## src/rtl/map_ram_loader.sv

```systemverilog
// -----------------------------------------------------------------------------
// map_ram_loader
//
// Loads a 16x16 map of BITS-bit cells from a byte-oriented host stream and
// exposes a combinational read port.
//
// Command byte, bits [7:6]:
//     00  NOP
//     01  WRITE   value = in_data[BITS-1:0]; the next accepted byte is the
//                 cell address {row[7:4], col[3:0]}
//     10  FILL    value = in_data[BITS-1:0]; sweep writes every cell
//     11  BORDER  value = in_data[BITS-1:0]; sweep writes only the outer ring
//
// After reset an INIT sweep loads the default map: border cells all ones,
// interior cells zero. Every sweep takes exactly 256 cycles.
//
// Ports:
//     clk       system clock, rising-edge active
//     reset     synchronous active-high reset
//     in_data   command / argument byte from the host
//     in_valid  in_data holds a byte
//     in_ready  byte is accepted this cycle (registered)
//     row, col  read-port cell coordinates
//     val       cell value at (row, col), combinational read of the array
//     busy      high while an INIT, FILL or BORDER sweep runs (registered)
//
// BITS must lie in 1..6 so the value field never overlaps the opcode.
// -----------------------------------------------------------------------------
module map_ram_loader #(
    parameter int BITS = 2
) (
    input  logic            clk,
    input  logic            reset,
    input  logic [7:0]      in_data,
    input  logic            in_valid,
    output logic            in_ready,
    input  logic [3:0]      row,
    input  logic [3:0]      col,
    output logic [BITS-1:0] val,
    output logic            busy
);

    typedef enum logic [2:0] {
        ST_INIT   = 3'd0,
        ST_IDLE   = 3'd1,
        ST_ADDR   = 3'd2,
        ST_FILL   = 3'd3,
        ST_BORDER = 3'd4
    } state_t;

    localparam logic [1:0] OP_NOP    = 2'b00;
    localparam logic [1:0] OP_WRITE  = 2'b01;
    localparam logic [1:0] OP_FILL   = 2'b10;
    localparam logic [1:0] OP_BORDER = 2'b11;

    // A cell lies on the border when its row or column is 0 or 15.
    function automatic logic is_border(input logic [7:0] addr);
        return (addr[7:4] == 4'h0) || (addr[7:4] == 4'hF) ||
               (addr[3:0] == 4'h0) || (addr[3:0] == 4'hF);
    endfunction

    state_t          state_q,    state_d;
    logic [7:0]      cnt_q,      cnt_d;
    logic [BITS-1:0] value_q,    value_d;
    logic            in_ready_q, in_ready_d;
    logic            busy_q,     busy_d;

    logic            accept_s;
    logic            we_s;
    logic [7:0]      waddr_s;
    logic [BITS-1:0] wdata_s;

    logic [BITS-1:0] mem_q [256];

    // Next-state, sweep counter, latched value and write-port decode.
    always_comb begin
        state_d  = state_q;
        cnt_d    = cnt_q;
        value_d  = value_q;
        we_s     = 1'b0;
        waddr_s  = cnt_q;
        wdata_s  = value_q;
        accept_s = in_valid && in_ready_q;

        case (state_q)
            ST_INIT: begin
                we_s    = 1'b1;
                wdata_s = is_border(cnt_q) ? {BITS{1'b1}} : {BITS{1'b0}};
                cnt_d   = cnt_q + 8'd1;
                if (cnt_q == 8'hFF) begin
                    state_d = ST_IDLE;
                end else begin
                    state_d = ST_INIT;
                end
            end

            ST_IDLE: begin
                if (accept_s) begin
                    case (in_data[7:6])
                        OP_NOP: begin
                            state_d = ST_IDLE;
                        end
                        OP_WRITE: begin
                            value_d = in_data[BITS-1:0];
                            state_d = ST_ADDR;
                        end
                        OP_FILL: begin
                            value_d = in_data[BITS-1:0];
                            cnt_d   = 8'd0;
                            state_d = ST_FILL;
                        end
                        OP_BORDER: begin
                            value_d = in_data[BITS-1:0];
                            cnt_d   = 8'd0;
                            state_d = ST_BORDER;
                        end
                        default: begin
                            state_d = ST_IDLE;
                        end
                    endcase
                end else begin
                    state_d = ST_IDLE;
                end
            end

            ST_ADDR: begin
                // The address byte itself is written in its acceptance cycle.
                if (accept_s) begin
                    we_s    = 1'b1;
                    waddr_s = in_data;
                    wdata_s = value_q;
                    state_d = ST_IDLE;
                end else begin
                    state_d = ST_ADDR;
                end
            end

            ST_FILL: begin
                we_s  = 1'b1;
                cnt_d = cnt_q + 8'd1;
                if (cnt_q == 8'hFF) begin
                    state_d = ST_IDLE;
                end else begin
                    state_d = ST_FILL;
                end
            end

            ST_BORDER: begin
                // Interior cells are skipped but still cost one cycle each,
                // so every sweep has the same 256-cycle length.
                we_s  = is_border(cnt_q);
                cnt_d = cnt_q + 8'd1;
                if (cnt_q == 8'hFF) begin
                    state_d = ST_IDLE;
                end else begin
                    state_d = ST_BORDER;
                end
            end

            default: begin
                state_d = ST_INIT;
                cnt_d   = 8'd0;
            end
        endcase

        // Handshake and status outputs are registered from the next state.
        in_ready_d = (state_d == ST_IDLE) || (state_d == ST_ADDR);
        busy_d     = (state_d == ST_INIT) || (state_d == ST_FILL) ||
                     (state_d == ST_BORDER);
    end

    // FSM state, sweep counter, latched value and registered outputs.
    always_ff @(posedge clk) begin
        if (reset) begin
            state_q    <= ST_INIT;
            cnt_q      <= 8'd0;
            value_q    <= {BITS{1'b0}};
            in_ready_q <= 1'b0;
            busy_q     <= 1'b1;
        end else begin
            state_q    <= state_d;
            cnt_q      <= cnt_d;
            value_q    <= value_d;
            in_ready_q <= in_ready_d;
            busy_q     <= busy_d;
        end
    end

    // Map storage; writes are suppressed while reset is held.
    always_ff @(posedge clk) begin
        if (we_s && !reset) begin
            mem_q[waddr_s] <= wdata_s;
        end else begin
            mem_q[waddr_s] <= mem_q[waddr_s];
        end
    end

    // Read port sees stored contents, so a same-cycle write shows next cycle.
    assign val      = mem_q[{row, col}];
    assign in_ready = in_ready_q;
    assign busy     = busy_q;

endmodule

```

## config.mk

```make
export PLATFORM = ihp-sg13g2
export DESIGN_NAME = map_ram_loader
export DESIGN_NICKNAME = d
export VERILOG_FILES = /design/src/rtl/map_ram_loader.sv
export SDC_FILE = /design/constraint.sdc
export NUM_CORES = 1
export LEC_CHECK = 0
export BUFFER_PORTS_ARGS = -buffer_cell sg13g2_buf_4
export CAP_MARGIN = 20
export CORE_ASPECT_RATIO = 1.2
export CORE_MARGIN = 20
export CORE_UTILIZATION = 56
export CTS_CLUSTER_DIAMETER = 200
export CTS_CLUSTER_SIZE = 7
export DETAILED_ROUTE_END_ITERATION = 6
export GPL_TIMING_DRIVEN = 0
export PLACE_DENSITY = 0.88
export SYNTH_ARGS = -nofsm -noshare
export SYNTH_HDL_FRONTEND = slang
export SYNTH_SLANG_ARGS = --single-unit
```

## constraint.sdc

```tcl
create_clock -name clk -period 1.4 [get_ports clk]
set_input_delay 0.14 -clock clk [delete_from_list [all_inputs] [get_ports clk]]
set_output_delay 0.14 -clock clk [all_outputs]
set_load 0.01 [all_outputs]
```

==> impl_metrics.toml, run 1 <==
[pwr]
powerDensity_nw_per_um2 = 601
power_frac_clock_pct = 40.2
switching_share_pct = 15.7
internal_power_mw = 31.7
p_leak_nw = 2070
vdd_drop_max_mv = 11.5
share_comb_of_total_power_pct = 5.0
power.switching_mw = 5.89
pwr-share-seq_pct = 54.9

[status]
violations = "max-fanout violations, negative setup slack"
status = "finished with violations"

[cts]
htree_levels = 4
clockBufferDepth = 3
cts_root_buffer = "buf_16"
numCtsBuffers = 93
cts_tree = "built"
clkSlewWorstSetupHoldPaths_ns = 0.02
cts.sinks = 527
clk_latency_ns = 0.33

[logic_synthesis]
synth_area_per_cell_um2 = 25.0
synth_area_leaders = "dfrbpq_1, mux2_1, mux4_1, or2_1, buf_4"
ys_ff_latch = 527
synth_top_area_share_pct = 53.1
ys_seq_area_share_pct = 53.1
synthTopCellsByCount = "mux2_1, dfrbpq_1, or2_1, mux4_1, buf_2"
postSynthCellCount = 1948
yosysMostFrequentCell = "mux2_1"
yosys.area.top_type = "dfrbpq_1"
ys_types = 34
synth-warning-count = 1
synthFlopType = "dfrbpq_1"
syn_area_um2 = 48700

[worst_setup_path]
cp-end-kind = "flop"
setup.worst_path.end = "mem_q[136][0]$_DFFE_PP_"
startpoint_type = "flop"
ff2ff_setup_slack_ns = -0.62
r2r_end = "mem_q[136][0]$_DFFE_PP_"
arrival_ns = 2.22
path_cells = "buf_8 -> nor4_2 -> nor4_2 -> a221oi_1 -> buf_8 -> buf_16 -> buf_16 -> nand3_1 -> buf_4 -> buf_16 -> buf_8 -> or2_1 -> mux2_1"
slowest_stage = "nand3_1"
critPathMaxStageDelay_ns = 0.24
cp_data_required_time_ns = 1.60
cp-startpoint = "cnt_q[3]$_SDFFE_PP0P_"
cp_max_fo = 7
reg2reg_from = "cnt_q[3]$_SDFFE_PP0P_"
rr_worst_depth = 13
crit_type = "reg -> reg"

[hold_path]
hp-class = "in -> reg"
worstHoldStart = "in_data[1]"

[sta]
max_freq_mhz = 496
final.setup.worst_slack_ns = -0.618
finalSetupViolCount = 514
rsz0062_at_grt = "true"
tightest_slew_ns = 0.309
report.final.slew_viol_count = 0
fin_setup_tns_ns = -225.77
clock_skew_ns = 0.0132
relSlewSlack_pct = 87.7
final_hold_viol_count = 0
fin_crit_sh_pct = 144
min_period_ns = 2.02
drv_fanout = 1

[die]
die_h_um = 363
pin_count = 23
core_area_um2 = 85300
die_w_um = 309
rows = 84
tap_cells = 0
initial_core_util_pct = 57.0
dieArea_um2 = 112000

[run]
drv_cap = 0

[global_route]
use_metal4_pct = 3.13
grt_overflow = 0
grt_pass1_vias = 19500
grt_max_degree = 17
grt_pass1_wl_um = 175000
grt_use_metal2_pct = 35.5
antenna_found_initial = 0
grt-busiest-layer = "Metal2"
grtUsageTotal_pct = 14.3
gr-usage-metal3_pct = 20.3

[cells_and_area]
final_layout_size_suffix_gt1_share_pct = 17.3
syn_to_final_growth_pct = 28.3
diodes = 0
nets = 2804
fin_cells = 2788

[detailed_routing]
vias_per_cell = 7.15
drc = 0
wl_per_cell_um = 46.2
wl_um = 129000
ant_nets = 0
vias = 19900
drt_iter0_markers = 1701
firstDrtPassIters = 7

[placed_design]
place_congestion = 0.510
port_buffers = 11
dp.cells = 2619
hpwlAfterDp_um = 86700
## registers in the layout, summed over array words and instances, names as in the netlist
name      cells
cnt_q         8
value_q       2
busy          1
state_q       3
mem_q       512
in_ready      1
## logic make-up (layout without fill, tap and decap cells)
family / count (synthesis) / count (layout) / share of synthesized area, %
xor+xnor: 7 / 7 / 0.209
flops: 527 / 527 / 53.1
mux: 699 / 699 / 31.6
other cells: 1 / 527 / 0.0149
buf+inv: 205 / 519 / 5.45
simple gates: 455 / 455 / 8.53
compound gates: 54 / 54 / 1.17
## worst max-delay path, delay by kind of cell (launching register included)
family,cells,cell delay [ns]
AOI/OAI and AO/OA,1,0.20
muxes,1,0.17
buffers and inverters,7,0.69
DFF,1,0.20
and+or+nand+nor,4,0.64
## metrics by stage
step	utilization [%]	total power, mW	hold WS (ns)	cell area, um^2	setup slack (ns)
after floorplan	-	21.8	0.275	52900	-0.129
after global placement	62.2	22.1	0.290	53100	-0.785
final	73.2	37.6	0.0591	62500	-0.618
after CTS	72.4	37.2	0.0137	61800	-0.626
after detailed placement	63.3	22.2	0.297	54100	-1.87
after global routing	73.2	38.0	0.0222	62500	-0.670
## layout make-up
type	count	area, um^2
Sequential cell	527	25800
Fill cell	2901	22900
Multi-Input combinational cell	1215	20300
Timing Repair Buffer	222	4570
Clock buffer	98	4450
Tie cell	527	3820
Buffer	188	3440
Inverter	11	67.1
## worst min-delay path by stage
| stage | endpoint | slack, ns | cells past startpoint |
|---|---|---|---|
| after global routing | value_q[0]$_SDFFE_PP0P_ | 0.02 | 3 |
| after global placement | value_q[1]$_SDFFE_PP0P_ | 0.29 | 2 |
| after floorplan | cnt_q[5]$_SDFFE_PP0P_ | 0.27 | 2 |
| after detailed placement | value_q[1]$_SDFFE_PP0P_ | 0.30 | 2 |
| final | value_q[1]$_SDFFE_PP0P_ | 0.06 | 3 |
| after CTS | value_q[1]$_SDFFE_PP0P_ | 0.01 | 3 |
## cells in the final DEF (no fill, tap or decap), types with 4 or more instances in the layout
| master | n |
|---|---|
| o21ai_1 | 17 |
| nor3_1 | 12 |
| tiehi | 527 |
| buf_8 | 120 |
| xor2_1 | 7 |
| nand2_1 | 29 |
| buf_16 | 162 |
| nor2_1 | 28 |
| a21oi_1 | 14 |
| nor2b_1 | 26 |
| nand3_1 | 28 |
| buf_4 | 66 |
| a221oi_1 | 9 |
| mux4_1 | 134 |
| buf_2 | 82 |
| and2_1 | 14 |
| mux2_1 | 547 |
| mux2_2 | 18 |
| dfrbpq_2 | 7 |
| nor4_1 | 8 |
| inv_1 | 9 |
| or4_1 | 5 |
| nor4_2 | 6 |
| nand2_2 | 10 |
| nand2b_1 | 15 |
| dfrbpq_1 | 520 |
| nor2_2 | 4 |
| a22oi_1 | 10 |
| or2_1 | 260 |
| buf_1 | 77 |
## timing repair
action,CTS,global route
endpoints found under the hold margin,4,0
pin swaps,72,68
setup buffers,62,27
setup endpoints to repair,515,522
hold buffers,1,0
resized for setup,396,97
## power by group through the flow
stage | Combinational [mW] | Sequential, mW | Clock, mW
final | 1.87 | 20.6 | 15.1
after global routing | 1.93 | 20.6 | 15.5
after CTS | 1.69 | 20.6 | 14.9
after detailed placement | 1.46 | 20.8 | 0
after global placement | 1.36 | 20.7 | 0
after floorplan | 1.03 | 20.7 | 0
## layer usage
layer | up-vias | part of all wire (%) | routed length (um)
Metal5 | - | 0.48 | 621
Metal4 | 59 | 13 | 16500
Metal3 | 1498 | 38 | 49000
Metal2 | 9655 | 49 | 62700
Metal1 | 8736 | - | -
(Power assumes the default switching activity.)
==> inputs of run 2 (changes only) <==
==> constraint.sdc (replaced) <==
create_clock -name clk -period 1.4 [get_ports clk]
set_input_delay 0.28 -clock clk [delete_from_list [all_inputs] [get_ports clk]]
set_output_delay 0.28 -clock clk [all_outputs]
set_load 0.01 [all_outputs]
==> run 2 against run 1 <==
Against the previous run:
- clock-buffer cell count did not move
- highest routed layer unchanged
- clock power barely moved
- combinational power rose by 12%
- design area rose by 2.2%
- sequential share of layout area fell by 0.90 points
- non-clock buffer count rose by 35
- flip-flop and latch count did not move
- die area did not move
- sequential power barely moved
- the flow still finishes with violations (max-fanout violations, negative setup slack)
==> impl_metrics.toml, run 2 (same netlist as run 1, synthesis figures left out) <==
[cells_and_area]
final_layout_size_suffix_gt1_share_pct = 17.3
diodes = 0
top_register = "mem_q"
top_regs = "mem_q: 512 flops, cnt_q: 8 flops, state_q: 3 flops"
utilization_pct = 74.8
nets = 2839
layout_commonest_cell = "mux2_1"
final_cell_mix = "mux2_1, tiehi, dfrbpq_1"
syn_to_final_growth_pct = 31.1
final_cell_area_um2 = 63800
largest_reg_flops = 512

[pwr]
powerDensity_nw_per_um2 = 596
power_frac_clock_pct = 40.2
power.switching_mw = 6.23
vdd_drop_max_mv = 5.83
power.total_mw = 38.0
pwr-share-seq_pct = 54.3
share_comb_of_total_power_pct = 5.5
switching_share_pct = 16.4
internal_power_mw = 31.8
p_leak_nw = 2050

[die]
rows = 84
core_area_um2 = 85300
initial_core_util_pct = 57.0
die_w_um = 309
pin_count = 23
tap_cells = 0
dieArea_um2 = 112000
die_h_um = 363

[worst_setup_path]
arrival_ns = 1.97
startpoint_type = "input pin"
cp_max_fo = 8
crit_type = "in -> out"
cp-end-kind = "output pin"
cp_data_required_time_ns = 1.12

[sta]
rsz0062_at_grt = "true"
whs_ns = 0.103
tightest_slew_ns = 0.384
min_period_ns = 2.25
drv_fanout = 1
relSlewSlack_pct = 84.7
final_hold_viol_count = 0
clock_skew_ns = 0.00952
report.final.slew_viol_count = 0
fin_setup_tns_ns = -293.70
finalSetupViolCount = 514
final.setup.worst_slack_ns = -0.849
fin_crit_sh_pct = 161
max_freq_mhz = 445

[cts]
cts.sinks = 527
cts_root_buffer = "buf_16"
cts_tree = "built"
clkSlewWorstSetupHoldPaths_ns = 0.03
numCtsBuffers = 93
clk_latency_ns = 0.33
htree_levels = 4
clockBufferDepth = 3

[global_route]
grtUsageTotal_pct = 15.5
antenna_found_initial = 3
grt_overflow = 0
grt_pass1_wl_um = 188000
grt_pass1_vias = 20100
grt_max_degree = 17

[placed_design]
dpl_cell_area_um2 = 54400
hpwlAfterDp_um = 88500
port_buffers = 11
place_congestion = 0.519

[detailed_routing]
vias_per_cell = 7.71
wl_per_cell_um = 52.8
ant_nets = 0
drt_iter0_markers = 2671
drc = 0
wl_um = 149000
firstDrtPassIters = 5
vias = 21800

[status]
status = "finished with violations"
violations = "max-fanout violations, negative setup slack"

[run]
drv_cap = 0

[hold_path]
hp-class = "in -> reg"
run 2: cell count changes in the layout (fill, tap and decap cells not counted), sizes merged:
cell | previous run | this run
buf | 507 | 543
dlygate4sd3 | 1 | 0
run 2: worst max-delay path, cell delays in order:
cell	delay (ns)
buf_1	0.12
buf_1	0.28
inv_1	0.35
nor4_2	0.23
or4_1	0.19
a221oi_1	0.07
or4_1	0.33
buf_8	0.11
run 2: timing repair:
action                     in CTS  in global routing
setup endpoints to repair     514                520
pin swaps                      68                 80
hold buffers                    0                  0
gates resized for setup       397                104
setup buffers                  79                 40
run 2: cell type report:
class,count,area (um^2)
repair buffers,254,5290
fillers,2681,21500
tie cells,527,3820
flip-flops and latches,527,25800
inverters,11,74.4
multi-input cells,1215,20400
plain buffers,191,4010
clock buffers,98,4450
run 2: through the flow:
| stage | instances | setup WS [ns] |
|---|---|---|
| 2_1_floorplan | 2474 | -0.179 |
| 3_3_place_gp | 2485 | -0.892 |
| 3_5_place_dp | 2619 | -1.94 |
| 4_1_cts | 2796 | -0.698 |
| 5_1_grt | 2823 | -0.874 |
| 6_report | 2823 | -0.849 |
run 2: worst paths after layout:
check	startpoint	end	slack, ns	cells after the start
hold / removal	reset	cnt_q[5]$_SDFFE_PP0P_	0.10	2
hold reg to reg	mem_q[70][0]$_DFFE_PP_	mem_q[70][0]$_DFFE_PP_	0.31	1
setup reg to reg	cnt_q[3]$_SDFFE_PP0P_	mem_q[146][1]$_DFFE_PP_	-0.77	15
setup / recovery	row[1]	val[1]	-0.85	8
run 2: power by group through the flow:
stage                     Combinational, mW  Sequential, mW  Clock [mW]
after floorplan                        1.10            20.7           0
final                                  2.10            20.6        15.3
after global routing                   2.15            20.6        15.7
after detailed placement               1.54            20.8           0
after global placement                 1.44            20.7           0
after CTS                              1.80            20.6        14.9
run 2: routing by layer:
| layer | GRT usage [%] | wire [um] | vias to the layer above |
|---|---|---|---|
| Metal5 | 0 | 767 | - |
| Metal2 | 37.8 | 67300 | 10600 |
| Metal3 | 21.3 | 53900 | 2216 |
| Metal1 | - | - | 8825 |
| Metal4 | 4.87 | 27100 | 112 |
==> inputs of run 3 (changes only) <==
- CORE_MARGIN: 20 -> not set
==> run 3 against run 2 <==
Against the previous run:
- the flow still finishes with violations (max-fanout violations, negative setup slack)
- combinational power down 4%
- critical path depth grew 3
- worst hold slack improved by 0.013 ns
- design area shrank 0.97%
==> impl_metrics.toml, run 3 (same netlist as run 1, synthesis figures left out) <==
[cts]
htree_levels = 4
clkSlewWorstSetupHoldPaths_ns = 0.02
clockBufferDepth = 3
cts-hold-fix-buffers = 0
cts_tree = "built"
cts_root_buffer = "buf_16"
numCtsBuffers = 93
clk_latency_ns = 0.34
cts.sinks = 527

[worst_setup_path]
crit_type = "in -> out"
ff2ff_setup_slack_ns = -0.72
critPathTopFamily = "buffers and inverters"
cp_data_required_time_ns = 1.12
path_cells = "buf_16 -> buf_8 -> buf_8 -> buf_8 -> buf_8 -> mux4_1 -> mux4_1 -> nor3_1 -> or4_1 -> nand3_1 -> buf_4"
crit_path_frequent_cell = "buf_8"
crit_buf_inv = 6
rr_worst_depth = 14
cp-end-kind = "output pin"
r2r_end = "mem_q[64][1]$_DFFE_PP_"
arrival_ns = 1.99
slowest_stage = "mux4_1"
cp_max_fo = 8
reg2reg_from = "cnt_q[6]$_SDFFE_PP0P_"
startpoint_type = "input pin"
critPathMaxStageDelay_ns = 0.31

[cells_and_area]
nets = 2828
final_cell_area_um2 = 63200
layout_commonest_cell = "mux2_1"
final_layout_size_suffix_gt1_share_pct = 17.3
diodes = 0
nFillCells = 2838
fin_cells = 2812
final_cell_mix = "mux2_1, tiehi, dfrbpq_1"
top_regs = "mem_q: 512 flops, cnt_q: 8 flops, state_q: 3 flops"
syn_to_final_growth_pct = 29.9
largest_reg_flops = 512
top_register = "mem_q"

[hold_path]
hp-class = "in -> reg"
min_to = "cnt_q[5]$_SDFFE_PP0P_"
whs_path_depth = 2
worstHoldStart = "reset"

[global_route]
grtUsageTotal_pct = 15.6
grt_pass1_wl_um = 184000
grt_pass1_vias = 19900
antenna_found_initial = 0
grt_overflow = 0
grt_max_degree = 17

[die]
initial_core_util_pct = 56.3
tap_cells = 0
dieArea_um2 = 109000
die_w_um = 304
rows = 85
core_area_um2 = 86400
pin_count = 23
die_h_um = 358

[sta]
max_freq_mhz = 440
final_hold_viol_count = 0
finalSetupViolCount = 514
final.setup.worst_slack_ns = -0.873
whs_ns = 0.116
tightest_slew_ns = 0.334
relSlewSlack_pct = 86.7
report.final.slew_viol_count = 0
clock_skew_ns = 0.0133
fin_crit_sh_pct = 162
min_period_ns = 2.27
fin_setup_tns_ns = -277.14
drv_fanout = 1
rsz0062_at_grt = "true"

[pwr]
switching_share_pct = 16.3
vdd_drop_max_mv = 19.9
powerDensity_nw_per_um2 = 599
pwr-share-seq_pct = 54.4
p_leak_nw = 2120
share_comb_of_total_power_pct = 5.3
power.total_mw = 37.9
internal_power_mw = 31.7
power.switching_mw = 6.16
power_frac_clock_pct = 40.2

[placed_design]
dpl_cell_area_um2 = 54400
port_buffers = 11
hpwlAfterDp_um = 87800
place_congestion = 0.510
dp.cells = 2619

[detailed_routing]
ant_nets = 0
vias = 21200
drt_iter0_markers = 2295
firstDrtPassIters = 5
wl_um = 143000
drc = 0
wl_per_cell_um = 50.9
vias_per_cell = 7.53

[run]
drv_cap = 0

[status]
status = "finished with violations"
violations = "max-fanout violations, negative setup slack"
[run 3: cell types whose count changed in the layout (fill, tap and decap cells not counted), sizes merged]
cell,delta
buf,-11
[run 3: how the worst max path moves through the flow]
stage	cells after the start	slack (ns)	to	from
global placement	9	-0.86	val[0]	col[3]
floorplan	8	-0.18	val[1]	col[2]
detailed placement	13	-2.00	val[0]	col[2]
finish	11	-0.87	val[0]	col[2]
CTS	12	-0.74	val[0]	col[2]
global route	12	-0.90	val[0]	row[0]
[run 3: power groups by stage]
stage / clock, mW / sequential [mW] / combinational [mW]
final: 15.2 / 20.6 / 2.02
after global routing: 15.6 / 20.6 / 2.07
after CTS: 14.9 / 20.6 / 1.81
after detailed placement: 0 / 20.8 / 1.55
after global placement: 0 / 20.7 / 1.44
after floorplan: 0 / 20.7 / 1.10
[run 3: layout make-up]
cell class / count / area, um^2 / share of cell area, %
sequential: 527 / 25800 / 40.9
multi-input combinational: 1215 / 20300 / 32.1
timing repair buffer: 249 / 4980 / 7.88
clock buffer: 98 / 4450 / 7.03
tie: 527 / 3820 / 6.05
buffer: 185 / 3730 / 5.90
inverter: 11 / 74.4 / 0.118
[run 3: layer usage]
metal	track usage, %	wire length (um)	up-vias
Metal1	-	-	8772
Metal2	39.3	67400	10500
Metal3	21.1	52600	1886
Metal4	4.42	22800	66
Metal5	0.0972	461	-
[run 3: what timing repair did]
action,CTS,global route
setup buffers,85,31
pin swaps,64,72
endpoints found under the hold margin,0,0
endpoints found under the setup margin,514,523
resized for setup,407,83
[run 3: worst reg2reg max path, delay by kind of cell (launching register included)]
kind | cells | stage delay, ns
AND/OR/NAND/NOR | 4 | 0.67
buffers and inverters | 8 | 0.80
AO/OA/AOI/OAI | 1 | 0.22
flip-flops | 1 | 0.18
multiplexers | 1 | 0.15
[run 3: per-stage QoR]
stage / setup WS, ns / util [%]
6_report: -0.873 / 73.2
5_1_grt: -0.900 / 73.2
4_1_cts: -0.741 / 72.5
3_5_place_dp: -2.00 / 63.0
3_3_place_gp: -0.864 / 61.9
2_1_floorplan: -0.179 / -
